[src/rtl/instruction_fetch_queue_if.sv]
// rtl/instruction_fetch_queue_if.sv - fetch request, program-load and decoder handshake bundle for the fetch queue
interface instruction_fetch_queue_if #(
    parameter int DATA_W = 8,
    parameter int ADDR_W = 4,
    parameter int DEPTH  = 4
);
    localparam int CNT_W = $clog2(DEPTH) + 1;

    logic [ADDR_W-1:0] instruction_addr;
    logic              addr_valid;
    logic              flush;
    logic              imem_we;
    logic [ADDR_W-1:0] imem_waddr;
    logic [DATA_W-1:0] imem_wdata;
    logic [DATA_W-1:0] instr;
    logic [ADDR_W-1:0] instr_addr_out;
    logic              instr_valid;
    logic              instr_ready;
    logic              fetch_stall;
    logic [CNT_W-1:0]  count;

    modport master (
        output instruction_addr, addr_valid, flush,
        output imem_we, imem_waddr, imem_wdata, instr_ready,
        input  instr, instr_addr_out, instr_valid, fetch_stall, count
    );

    modport slave (
        input  instruction_addr, addr_valid, flush,
        input  imem_we, imem_waddr, imem_wdata, instr_ready,
        output instr, instr_addr_out, instr_valid, fetch_stall, count
    );
endinterface

[src/rtl/instruction_fetch_queue.sv]
// rtl/instruction_fetch_queue.sv - instruction memory plus DEPTH-entry {addr, instr} FIFO toward the decoder
// Optional same-cycle empty-queue bypass: define IFQ_BYPASS_EN.
module instruction_fetch_queue #(
    parameter int DATA_W = 8,
    parameter int ADDR_W = 4,
    parameter int DEPTH  = 4
) (
    input  logic clk,
    input  logic rst,
    instruction_fetch_queue_if.slave bus
);
    localparam int PTR_W = $clog2(DEPTH);
    localparam int CNT_W = PTR_W + 1;

    logic [DATA_W-1:0] mem_q  [2**ADDR_W];
    logic [DATA_W-1:0] data_q [DEPTH];
    logic [ADDR_W-1:0] addr_q [DEPTH];

    logic [PTR_W-1:0] wr_ptr_q, wr_ptr_d;
    logic [PTR_W-1:0] rd_ptr_q, rd_ptr_d;
    logic [CNT_W-1:0] count_q, count_d;

    logic [DATA_W-1:0] fetch_data;
    logic              full, empty, push, pop, bypass, store;

    // Write-first: a program-load write to the address being fetched is seen immediately.
    always_comb begin
        fetch_data = mem_q[bus.instruction_addr];
        if (bus.imem_we && (bus.imem_waddr == bus.instruction_addr)) begin
            fetch_data = bus.imem_wdata;
        end
    end

    assign full  = (count_q == CNT_W'(DEPTH));
    assign empty = (count_q == '0);
    assign push  = bus.addr_valid & ~full & ~bus.flush;
    assign pop   = ~empty & bus.instr_ready & ~bus.flush;

`ifdef IFQ_BYPASS_EN
    assign bypass = empty & push & bus.instr_ready;
`else
    assign bypass = 1'b0;
`endif

    // A bypassed fetch is consumed directly and never occupies a slot.
    assign store = push & ~bypass;

    always_comb begin
        wr_ptr_d = wr_ptr_q;
        rd_ptr_d = rd_ptr_q;
        count_d  = count_q;
        if (bus.flush) begin
            wr_ptr_d = '0;
            rd_ptr_d = '0;
            count_d  = '0;
        end else begin
            if (store) wr_ptr_d = wr_ptr_q + 1'b1;
            if (pop)   rd_ptr_d = rd_ptr_q + 1'b1;
            case ({store, pop})
                2'b10:   count_d = count_q + 1'b1;
                2'b01:   count_d = count_q - 1'b1;
                default: count_d = count_q;
            endcase
        end
    end

    always_ff @(posedge clk) begin
        if (rst) begin
            wr_ptr_q <= '0;
            rd_ptr_q <= '0;
            count_q  <= '0;
        end else begin
            wr_ptr_q <= wr_ptr_d;
            rd_ptr_q <= rd_ptr_d;
            count_q  <= count_d;
        end
    end

    always_ff @(posedge clk) begin
        if (bus.imem_we) begin
            mem_q[bus.imem_waddr] <= bus.imem_wdata;
        end
    end

    always_ff @(posedge clk) begin
        if (!rst && store) begin
            data_q[wr_ptr_q] <= fetch_data;
            addr_q[wr_ptr_q] <= bus.instruction_addr;
        end
    end

    always_comb begin
        bus.instr          = '0;
        bus.instr_addr_out = '0;
        if (bypass) begin
            bus.instr          = fetch_data;
            bus.instr_addr_out = bus.instruction_addr;
        end else if (!empty) begin
            bus.instr          = data_q[rd_ptr_q];
            bus.instr_addr_out = addr_q[rd_ptr_q];
        end
    end

    assign bus.instr_valid = ~empty | bypass;
    assign bus.fetch_stall = full;
    assign bus.count       = count_q;
endmodule

[src/flat_wrapper.sv]
// flat-port wrapper written by rule: the top's interface ports become plain ports
module instruction_fetch_queue_flat 
#(
    parameter int DATA_W = 8,
    parameter int ADDR_W = 4,
    parameter int DEPTH  = 4
)
  (clk, rst, bus_instruction_addr, bus_addr_valid, bus_flush, bus_imem_we, bus_imem_waddr, bus_imem_wdata, bus_instr_ready, bus_instr, bus_instr_addr_out, bus_instr_valid, bus_fetch_stall, bus_count);
  instruction_fetch_queue_if #(.DATA_W(DATA_W), .ADDR_W(ADDR_W), .DEPTH(DEPTH)) bus_i ();
  input  logic clk;
  input  logic rst;
  input wire logic [$bits(bus_i.instruction_addr)-1:0] bus_instruction_addr;
  input wire logic [$bits(bus_i.addr_valid)-1:0] bus_addr_valid;
  input wire logic [$bits(bus_i.flush)-1:0] bus_flush;
  input wire logic [$bits(bus_i.imem_we)-1:0] bus_imem_we;
  input wire logic [$bits(bus_i.imem_waddr)-1:0] bus_imem_waddr;
  input wire logic [$bits(bus_i.imem_wdata)-1:0] bus_imem_wdata;
  input wire logic [$bits(bus_i.instr_ready)-1:0] bus_instr_ready;
  output wire logic [$bits(bus_i.instr)-1:0] bus_instr;
  output wire logic [$bits(bus_i.instr_addr_out)-1:0] bus_instr_addr_out;
  output wire logic [$bits(bus_i.instr_valid)-1:0] bus_instr_valid;
  output wire logic [$bits(bus_i.fetch_stall)-1:0] bus_fetch_stall;
  output wire logic [$bits(bus_i.count)-1:0] bus_count;
  assign bus_i.instruction_addr = bus_instruction_addr;
  assign bus_i.addr_valid = bus_addr_valid;
  assign bus_i.flush = bus_flush;
  assign bus_i.imem_we = bus_imem_we;
  assign bus_i.imem_waddr = bus_imem_waddr;
  assign bus_i.imem_wdata = bus_imem_wdata;
  assign bus_i.instr_ready = bus_instr_ready;
  assign bus_instr = bus_i.instr;
  assign bus_instr_addr_out = bus_i.instr_addr_out;
  assign bus_instr_valid = bus_i.instr_valid;
  assign bus_fetch_stall = bus_i.fetch_stall;
  assign bus_count = bus_i.count;
  instruction_fetch_queue #(.DATA_W(DATA_W), .ADDR_W(ADDR_W), .DEPTH(DEPTH)) u_core (.clk(clk), .rst(rst), .bus(bus_i));
endmodule
[config.mk]
export PLATFORM = ihp-sg13g2
export DESIGN_NAME = instruction_fetch_queue_flat
export DESIGN_NICKNAME = d
export VERILOG_FILES = /design/src/rtl/instruction_fetch_queue_if.sv /design/src/rtl/instruction_fetch_queue.sv /design/src/flat_wrapper.sv
export SDC_FILE = /design/constraint.sdc
export NUM_CORES = 1
export LEC_CHECK = 0
export ABC_AREA = 0
export ABC_CLOCK_PERIOD_IN_PS = 1400
export BUFFER_PORTS_ARGS = -buffer_cell sg13g2_buf_2
export CAP_MARGIN = 20
export CORE_MARGIN = 22
export CORE_UTILIZATION = 30
export DETAILED_ROUTE_END_ITERATION = 6
export HOLD_SLACK_MARGIN = 0.05
export PLACE_DENSITY = 0.44
export SLEW_MARGIN = 40
export SYNTH_ARGS = -nofsm -noshare
export SYNTH_HDL_FRONTEND = slang
export SYNTH_SLANG_ARGS = --single-unit
[constraint.sdc]
create_clock -name clk -period 1.4 [get_ports clk]
set_input_delay 0.07 -clock clk [delete_from_list [all_inputs] [get_ports clk]]
set_output_delay 0.07 -clock clk [all_outputs]
set_load 0.01 [all_outputs]
==> results of run 1 <==
## state kept, by name, summed over array words and instances (netlist names), named ones only
signal,count
u_core.addr_q,16
u_core.data_q,32
u_core.mem_q,128
u_core.rd_ptr_q,2
u_core.bus.count,3
u_core.wr_ptr_q,2
## synth_stat cells, drive strengths merged
cell type	n
dfrbpq	185
mux2	161
buf	79
o21ai	68
nor2	45
nand2	38
mux4	36
and2	13
nand2b	9
nor3	9
a22oi	8
and3	7
inv	6
or4	6
a21oi	5
nand4	5
nor4	5
xor2	5
nand3	4
nor2b	4
xnor2	4
nand3b	1
or2	1
or3	1
tiehi	1
## metrics by stage
step	worst slack [ns]	instance area [µm²]	hold slack (ns)
final	0.112	20100	0.0736
after global routing	0.00242	20100	0.0575
after CTS	0.000181	19900	0.0526
after detailed placement	0.0137	18100	0.278
after global placement	0.0133	18100	0.274
after floorplan	0.319	17900	0.258
## timing repair
item,CTS,global route
hold endpoints to repair,43,0
pin swaps,2,5
gates resized for setup,2,5
setup endpoints to repair,13,41
setup buffers,0,14
cloned,0,0
hold buffers,12,0
## power breakdown
part           internal [µW]  total, µW  switching, µW
registers               8470       8800            332
clock network           3410       5160           1750
logic                    899       1500            603
## logic make-up after synthesis
logic type | share of synthesized area, %
multiplexers | 25.9
other | 0.0437
flip-flops | 54.6
AND/OR/NAND/NOR | 8.16
buffers and inverters | 6.01
AO/OA/AOI/OAI | 4.54
XOR/XNOR | 0.787
## final timing paths
kind	slack, ns	endpoint	cells after the start	from
worst max register to register	0.17	u_core.addr_q[1][2]$_DFFE_PP_	6	u_core.bus.count[0]$_SDFFE_PP0P_
worst max-delay path	0.11	bus_instr[6]	4	flip-flop
worst min register to register	0.28	u_core.data_q[3][7]$_DFFE_PP_	2	u_core.data_q[3][7]$_DFFE_PP_
worst min-delay path	0.07	u_core.mem_q[0][2]$_DFFE_PP_	3	bus_imem_waddr[2]
## critical path, cell delays in order (launching register included)
cell and delay, ns:
dfrbpq_1 0.24, buf_2 0.18, mux4_1 0.26, and2_1 0.08, buf_2 0.08
## per-layer routing
layer	vias up	routed length, µm	part of all wire [%]
Metal1	3123	-	-
Metal2	2600	16300	51
Metal3	54	15100	47
Metal4	0	556	1.7
Metal5	-	0	0
## layout by cell type (no fill, tap or decap)
cell type      count
o21ai_1           68
nor3_2             3
or4_1              6
or2_1              1
a21oi_1            4
buf_1             58
nor4_2             4
mux2_1           161
nand2_1           37
a22oi_1            8
nand2b_1           8
buf_8             46
dfrbpq_1         184
nand3b_1           1
buf_4              9
and3_1             7
dfrbpq_2           1
nand2b_2           1
or3_2              1
nor2b_2            1
dlygate4sd3_1     12
nand2_2            1
inv_1             13
nor2b_1            3
and2_1            13
xor2_1             5
a21oi_2            1
nor3_1             6
tiehi            185
mux4_1            36
nor4_1             1
buf_16            16
nand4_1            5
nor2_1            45
nand3_1            4
buf_2             58
xnor2_1            4
## area by class of cell
class                           instances  area, µm²
Clock inverter                          7       38.1
Fill cell                            3412      34900
Tie cell                              185       1340
Inverter                                6       32.7
Clock buffer                           49       1500
Timing Repair Buffer                  150       1580
Multi-Input combinational cell        435       6530
Sequential cell                       185       9060
==> Implementation_results.wiki, run 1 <==
{| class="wikitable"
! Metric !! Value
|-
| Status || complete, but fails checks
|-
| Failing checks || max-fanout violations
|-
| Final core utilization || 36.5%
|-
| Number of buffers created by CTS || 49
|-
| Residual overflow from global routing || 0
|-
| Wire length of the first global-routing pass || 47800 µm
|-
| Detailed Route Iter0 Violations || 181
|-
| Setup repair after global routing missed its margin || false
|-
| Sum of net half-perimeters after detailed placement || 23600 µm
|-
| Via count of the first global-routing pass || 6482
|-
| Drt pass-1 iters || 4
|-
| Net count reported at finish || 1034
|-
| Fraction of Metal2 tracks used by global routing || 12.7%
|-
| Initial core utilization || 30.2%
|-
| Post-synthesis cell area || 0.0166 mm²
|-
| Clock sink total || 185
|-
| Average via count per standard cell || 5.68
|-
| Residual antenna-violating net count after detailed routing || 0
|-
| Routed len/inst || 31.4 µm
|-
| Number of H-tree levels || 5
|-
| Worst-margin pin slew || 0.386 ns
|-
| Worst path arrival time || 1.22 ns
|-
| Critical Path Start Type || flip-flop
|-
| Cell leakage power || 2.31 µW
|-
| Type of the most critical hold path || input port to flip-flop
|-
| Biggest area contributors in the synthesized netlist || dfrbpq_1, mux2_1, mux4_1
|-
| CTS tree || built
|-
| Number of cells after detailed placement || 935
|-
| VDD IR max || 11800 µV
|-
| Setup violators final || 0
|-
| Largest net degree at the start of global routing || 17
|-
| WS Path Type || flip-flop to output pin
|-
| Core Rows || 62
|-
| Slew HR || 84.6%
|-
| Total wirelength of the detailed-routed design || 32000 µm
|-
| Seq/Total Area, Yosys || 54.6%
|-
| Metal3 demand-to-capacity share in global routing || 9.55%
|-
| Count of pins over their slew limit || 0
|-
| Final hold viol count || 0
|-
| Number of warning messages in the yosys log || 1
|-
| Final setup skew || 0.0127 ns
|-
| Final instance count without filler cells || 1017
|-
| Maximum root-to-sink buffer count || 3
|-
| Number of max-fanout violations in the final report || 1
|-
| Crit-path max FO || 4
|-
| Clock edge transition at the registers on the reported setup and hold paths || 0.03 ns
|-
| Type of destination of the critical path || output pin
|-
| Number of maximum-capacitance constraint violations || 0
|-
| Worst EP required || 1.33 ns
|-
| Power density normalized to cell area || 770 mW/mm²
|-
| Clock insertion delay at the later pin of the skew report || 0.38 ns
|-
| Routing usage on Metal4 || 0.301%
|-
| Synth-to-layout area growth || 21.0%
|-
| Fraction of synthesized cell area taken by the top area cell type || 54.6%
|-
| Synthesized instance count || 706
|-
| Number of port buffers || 38
|-
| Flip-flop and latch count after synthesis || 185
|-
| # Taps || 0
|-
| Share of the clock period used by the worst path after layout || 92.0%
|-
| Number of antenna violations at the first check in global routing || 0
|-
| Final Total Pwr || 15500 µW
|-
| Standard cell core area || 0.0550 mm²
|-
| Gp weighted congestion || 0.479
|-
| Share of final-layout standard cells stronger than drive strength 1 || 14.0%
|-
| Per-instance average area after synthesis || 23.5 µm²
|-
| Post-synthesis cell type with the largest combined area || dfrbpq_1
|-
| DRC errors left || 0
|-
| Die width || 279 µm
|-
| Overall routing resource usage || 5.54%
|-
| Die area || 0.0780 mm²
|-
| Via count || 5777
|-
| Total negative slack || 0 ns
|-
| Minimum clock period after layout || 1.29 ns
|-
| Ports placed on the boundary || 39
|-
| Number of antenna repair diodes || 0
|-
| Achievable frequency || 776 MHz
|-
| Die height || 279 µm
|-
| Grt peak-use layer || Metal2
|-
| Library cell used as clock root buffer || buf_8
|-
| Number of distinct standard cells referenced by the synthesized netlist || 35
|}
Note: power is estimated with default switching activity, not from simulation.
==> run 2, diff against run 1 <==
--- a/config.mk
+++ b/config.mk
@@ -10,10 +10,10 @@
 export BUFFER_PORTS_ARGS = -buffer_cell sg13g2_buf_2
 export CAP_MARGIN = 20
 export CORE_MARGIN = 22
-export CORE_UTILIZATION = 30
+export CORE_UTILIZATION = 29
 export DETAILED_ROUTE_END_ITERATION = 6
 export HOLD_SLACK_MARGIN = 0.05
-export PLACE_DENSITY = 0.44
+export PLACE_DENSITY = 0.47
 export SLEW_MARGIN = 40
 export SYNTH_ARGS = -nofsm -noshare
 export SYNTH_HDL_FRONTEND = slang
==> run 2 against run 1 <==
  * The run still ends with max-fanout violations unresolved
  * Clock-buffer cell count is the same
  * Critical endpoint is now bus_instr[2]
  * Power shrank 0.57%
  * Die area rose by 2.9%
  * First-iteration DRC count down 11%
  * Combinational power about the same
  * Global-route usage fell by 0.21 points
  * Core utilization decreased by 1.6 points
  * Non-clock buffer count decreased by 12
  * Sequential power about the same
  * Sequential cell count stayed put
  * Clock skew decreased by 0.0090 ns
==> Implementation_results.wiki, run 2 (synthesized netlist as in run 1, its figures left out) <==
{| class="wikitable"
! Metric !! Value
|-
| WS Path Type || flip-flop to output pin
|-
| Residual overflow from global routing || 0
|-
| Failing checks || max-fanout violations
|-
| Reg power frac || 57.2%
|-
| Detailed Route Iter0 Violations || 161
|-
| Storage element area || 0.00906 mm²
|-
| Standard cell core area || 0.0569 mm²
|-
| Net count reported at finish || 1022
|-
| Setup Slack @ Placement || 0.0557 ns
|-
| Area occupied by multi-input gates || 0.00653 mm²
|-
| Share of the clock period used by the worst path after layout || 91.1%
|-
| Final setup skew || 0.00369 ns
|-
| Via count || 5726
|-
| Average via count per standard cell || 5.70
|-
| Type of destination of the critical path || output pin
|-
| # Taps || 0
|-
| Cell family with most CP delay || multiplexers
|-
| Initial core utilization || 29.2%
|-
| CP bufs+invs || 2
|-
| Combinational fraction of design power || 9.6%
|-
| VDD IR max || 4940 µV
|-
| DRC errors left || 0
|-
| Share of final-layout standard cells stronger than drive strength 1 || 13.6%
|-
| Via count of the first global-routing pass || 6422
|-
| Type of the most critical hold path || input port to flip-flop
|-
| Total wirelength of the detailed-routed design || 31500 µm
|-
| Worst EP required || 1.33 ns
|-
| # fillers || 3600
|-
| Slew HR || 84.5%
|-
| Worst path arrival time || 1.21 ns
|-
| Final hold viol count || 0
|-
| Switching share of power || 17.0%
|-
| CTS tree || built
|-
| Power density normalized to cell area || 774 mW/mm²
|-
| Core Rows || 63
|-
| Number of H-tree levels || 5
|-
| Count of pins over their slew limit || 0
|-
| Internal Pwr Total || 12800 µW
|-
| Worst-margin pin slew || 0.388 ns
|-
| Residual antenna-violating net count after detailed routing || 0
|-
| NetSw || 2610 µW
|-
| Number of port buffers || 38
|-
| Crit-path max FO || 8
|-
| Clock edge transition at the registers on the reported setup and hold paths || 0.03 ns
|-
| Die height || 283 µm
|-
| Total negative slack || 0 ns
|-
| Clock sink total || 185
|-
| Die area || 0.0802 mm²
|-
| Cell breakdown of the critical path || buf_4 -> mux4_1 -> and2_1 -> buf_2
|-
| Relative contribution of the clock network to total power || 33.1%
|-
| Final Total Pwr || 15400 µW
|-
| Sum of net half-perimeters after detailed placement || 23600 µm
|-
| Critical Path Start Type || flip-flop
|-
| Overall routing resource usage || 5.33%
|-
| Achievable frequency || 784 MHz
|-
| Setup repair after global routing missed its margin || false
|-
| Ports placed on the boundary || 39
|-
| Drt pass-1 iters || 4
|-
| Biggest regs || u_core.mem_q: 128 flops, u_core.data_q: 32 flops, u_core.addr_q: 16 flops
|-
| Area of all placed cells without fillers || 0.0199 mm²
|-
| Status || complete, but fails checks
|-
| Gp weighted congestion || 0.489
|-
| Routed len/inst || 31.4 µm
|-
| Number of max-fanout violations in the final report || 1
|-
| Commonest cells after routing, fill and taps aside || dfrbpq_1, tiehi, mux2_1
|-
| Die width || 283 µm
|-
| Worst stage delay on the critical path || 0.29 ns
|-
| Setup violators final || 0
|-
| Largest net degree at the start of global routing || 17
|-
| Cell leakage power || 2.43 µW
|-
| Number of buffers created by CTS || 49
|-
| Maximum root-to-sink buffer count || 3
|-
| Max FFs per register || 128
|-
| Minimum clock period after layout || 1.28 ns
|-
| Clock insertion delay at the later pin of the skew report || 0.37 ns
|-
| Final worst setup slack || 0.125 ns
|-
| Synth-to-layout area growth || 19.7%
|-
| Library cell used as clock root buffer || buf_8
|-
| Wire length of the first global-routing pass || 47900 µm
|-
| Number of maximum-capacitance constraint violations || 0
|-
| Highest-delay cell along the critical path || mux4_1
|-
| Number of antenna repair diodes || 0
|-
| Instance area at placement || 0.0181 mm²
|-
| Reg with most FFs || u_core.mem_q
|-
| Number of antenna violations at the first check in global routing || 0
|}
-- run 2: worst paths after layout --
path                                                       start                            end  slack, ns  cells after the start
worst max-delay path                                   flip-flop                   bus_instr[2]       0.12                      4
worst min register to register     u_core.data_q[1][2]$_DFFE_PP_  u_core.data_q[1][2]$_DFFE_PP_       0.28                      2
worst min-delay path                     bus_instruction_addr[0]  u_core.addr_q[0][0]$_DFFE_PP_       0.12                      3
worst max register to register  u_core.bus.count[2]$_SDFFE_PP0P_  u_core.data_q[0][2]$_DFFE_PP_       0.20                      6
-- run 2: layout make-up --
class,instances,area share [%]
repair buffers,138,6.86
tie cells,185,6.75
clock buffers,49,7.57
multi-input cells,435,32.9
inverters,6,0.164
flip-flops and latches,185,45.6
clock inverters,7,0.192
-- run 2: per-layer routing --
metal / routed length [µm] / global-route usage, %
Metal3: 15300 / 9.40
Metal2: 15900 / 12.1
Metal4: 359 / 0.0750
Metal5: 0 / 0
-- run 2: timing repair --
action,in CTS,in global routing
gates cloned,0,0
hold buffers,11,0
hold endpoints to repair,44,0
setup buffers,0,2
gates resized for setup,2,2
pin swaps,0,1
setup endpoints to repair,5,11
-- run 2: through the flow --
stage	hold WS (ns)	cells	utilization [%]
after floorplan	0.258	890	-
after global placement	0.274	936	31.8
after detailed placement	0.277	936	31.8
after CTS	0.0916	1003	34.9
after global routing	0.101	1005	34.9
final	0.124	1005	34.9
-- run 2: worst reg2reg max path, stage delays in order, from the launching register on --
cell      delay (ns)
dfrbpq_1        0.17
nor2b_1         0.09
a21oi_2         0.12
nand4_1         0.38
buf_4           0.21
nand2_1         0.05
o21ai_1         0.05
-- run 2: power groups by stage --
stage / logic (µW) / registers (µW) / clock network, µW
after floorplan: 1200 / 8740 / 0
after global placement: 1460 / 8890 / 0
final: 1480 / 8800 / 5100
after CTS: 1510 / 8820 / 5180
after global routing: 1650 / 8890 / 5410
after detailed placement: 1470 / 8880 / 0
==> run 3, diff against run 2 <==
--- a/config.mk
+++ b/config.mk
@@ -11,9 +11,11 @@
 export CAP_MARGIN = 20
 export CORE_MARGIN = 22
 export CORE_UTILIZATION = 29
+export CTS_BUF_LIST = sg13g2_buf_8
 export DETAILED_ROUTE_END_ITERATION = 6
 export HOLD_SLACK_MARGIN = 0.05
-export PLACE_DENSITY = 0.47
+export MAX_ROUTING_LAYER = Metal4
+export PLACE_DENSITY = 0.55
 export SLEW_MARGIN = 40
 export SYNTH_ARGS = -nofsm -noshare
 export SYNTH_HDL_FRONTEND = slang
==> run 3 against run 2 <==
  * The flow still finishes with violations (max-fanout violations)
  * Fmax up 0.41%
  * Critical path type unchanged
  * Non-clock buffer count up 10
  * First-iteration DRC count up 14%
  * Critical path depth unchanged
  * Design area down 1.4%
  * Cell count up 1.0%
  * Sequential share of layout area up 0.66 points
  * Clock-buffer cell count unchanged
  * Clock power down 19%
  * Worst setup slack better by 0.0052 ns
  * Largest cell class unchanged
  * Highest routed layer unchanged
  * Hold slack worse by 0.069 ns
  * Core utilization down 0.50 points
==> Implementation_results.wiki, run 3 (synthesized netlist as in run 1, its figures left out) <==
{| class="wikitable"
! Metric !! Value
|-
| Total wirelength of the detailed-routed design || 30600 µm
|-
| Sum of net half-perimeters after detailed placement || 22700 µm
|-
| Number of max-fanout violations in the final report || 1
|-
| Biggest regs || u_core.mem_q: 128 flops, u_core.data_q: 32 flops, u_core.addr_q: 16 flops
|-
| Final hold viol count || 0
|-
| Commonest cells after routing, fill and taps aside || dfrbpq_1, tiehi, mux2_1
|-
| Count of cells along the worst hold path || 2
|-
| Critical register-to-register path startpoint || u_core.bus.count[2]$_SDFFE_PP0P_
|-
| Path depth of the worst reg2reg path || 7
|-
| Slew HR || 85.0%
|-
| Setup repair after global routing missed its margin || false
|-
| Final setup skew || 0.0115 ns
|-
| Metal3 layer wire length in the routed design || 14000 µm
|-
| Count of pins over their slew limit || 0
|-
| Average via count per standard cell || 5.61
|-
| Setup violators final || 0
|-
| Number of H-tree levels || 5
|-
| Share of final-layout standard cells stronger than drive strength 1 || 12.9%
|-
| Gp weighted congestion || 0.606
|-
| Die height || 283 µm
|-
| Via count || 5699
|-
| Maximum root-to-sink buffer count || 3
|-
| Residual overflow from global routing || 0
|-
| Crit-path max FO || 6
|-
| Cell family with most CP delay || buffers and inverters
|-
| Sink of the worst hold path || u_core.mem_q[15][3]$_DFFE_PP_
|-
| Achievable frequency || 787 MHz
|-
| Worst-margin pin slew || 0.377 ns
|-
| Reg-to-reg slack, setup || 0.16 ns
|-
| Residual antenna-violating net count after detailed routing || 0
|-
| DRC errors left || 0
|-
| Area occupied by multi-input gates || 0.00653 mm²
|-
| Number of buffers created by CTS || 49
|-
| Clock insertion delay at the later pin of the skew report || 0.31 ns
|-
| Worst stage delay on the critical path || 0.26 ns
|-
| Die width || 283 µm
|-
| Number of antenna violations at the first check in global routing || 0
|-
| Net count reported at finish || 1032
|-
| Cell breakdown of the critical path || buf_4 -> mux4_1 -> and2_1 -> buf_2
|-
| # Taps || 0
|-
| Share of the clock period used by the worst path after layout || 90.7%
|-
| Final-layout worst hold slack || 0.0554 ns
|-
| CP bufs+invs || 2
|-
| # fillers || 3607
|-
| CTS tree || built
|-
| Standard cell core area || 0.0569 mm²
|-
| Wire length of the first global-routing pass || 46800 µm
|-
| Reg with most FFs || u_core.mem_q
|-
| Failing checks || max-fanout violations
|-
| Die area || 0.0802 mm²
|-
| Critical Path Start Type || flip-flop
|-
| Ports placed on the boundary || 39
|-
| Cell leakage power || 2.44 µW
|-
| Hold_sp || bus_imem_wdata[3]
|-
| Type of the most critical hold path || input port to flip-flop
|-
| Highest-delay cell along the critical path || dfrbpq_1
|-
| Worst EP required || 1.33 ns
|-
| Worst path arrival time || 1.20 ns
|-
| Number of antenna repair diodes || 0
|-
| Metal4 wire len || 314 µm
|-
| Synth-to-layout area growth || 18.0%
|-
| Core Rows || 63
|-
| Clock sink total || 185
|-
| VDD IR max || 8620 µV
|-
| WS Path Type || flip-flop to output pin
|-
| Power density normalized to cell area || 735 mW/mm²
|-
| Clock edge transition at the registers on the reported setup and hold paths || 0.03 ns
|-
| Number of maximum-capacitance constraint violations || 0
|-
| Overall routing resource usage || 7.08%
|-
| Detailed Route Iter0 Violations || 183
|-
| Via count of the first global-routing pass || 6522
|-
| Minimum clock period after layout || 1.27 ns
|-
| RR Endpoint || u_core.addr_q[1][1]$_DFFE_PP_
|-
| Storage element area || 0.00906 mm²
|-
| Max FFs per register || 128
|-
| Library cell used as clock root buffer || buf_8
|-
| Largest net degree at the start of global routing || 17
|-
| Wire length on Metal2 || 16300 µm
|-
| Initial core utilization || 29.2%
|-
| Type of destination of the critical path || output pin
|-
| Number of port buffers || 38
|-
| Routed len/inst || 30.1 µm
|-
| Total negative slack || 0 ns
|-
| Drt pass-1 iters || 4
|-
| Status || complete, but fails checks
|}
[run 3: metal layers]
metal   up-vias  GRT usage [%]  share of wire, %
Metal5        -              -                 0
Metal3       41           8.51                46
Metal2     2542           12.3                53
Metal1     3116              -                 -
Metal4        0              0               1.0
[run 3: cell type report]
class	instances	area share, %
clock buffer	49	5.90
clock inverter	7	0.194
inverter	6	0.167
multi-input combinational	435	33.3
sequential	185	46.3
tie	185	6.85
timing repair buffer	148	7.28
[run 3: stage by stage]
step | cells | util, % | worst slack, ns | total power (µW) | cell area [µm²]
3_3_place_gp | 944 | 32.0 | 0.0444 | 10300 | 18200
3_5_place_dp | 944 | 32.0 | 0.0599 | 10300 | 18200
5_1_grt | 1015 | 34.4 | 0.0368 | 14900 | 19600
4_1_cts | 1007 | 34.3 | 0.0424 | 14500 | 19500
6_report | 1015 | 34.4 | 0.130 | 14400 | 19600
2_1_floorplan | 890 | - | 0.319 | 9940 | 17900
[run 3: how the worst max path moves through the flow]
stage / cells after the start / endpoint / slack (ns)
2_1_floorplan: 7 / u_core.addr_q[0][1]$_DFFE_PP_ / 0.32
3_3_place_gp: 6 / u_core.data_q[0][1]$_DFFE_PP_ / 0.04
3_5_place_dp: 6 / u_core.data_q[0][1]$_DFFE_PP_ / 0.06
4_1_cts: 4 / bus_instr[0] / 0.04
5_1_grt: 4 / bus_instr[5] / 0.04
6_report: 4 / bus_instr[0] / 0.13
[run 3: repair_timing]
item / 4_1_cts / 5_1_grt
resized for setup: 1 / 2
endpoints found under the setup margin: 2 / 15
pin swaps: 0 / 2
hold buffers: 7 / 1
hold endpoints to repair: 23 / 6
cloned: 0 / 0
setup buffers: 0 / 7
[run 3: report_power, final]
part	internal [µW]	switching (µW)
Sequential	8470	333
Clock	2580	1540
Combinational	889	584
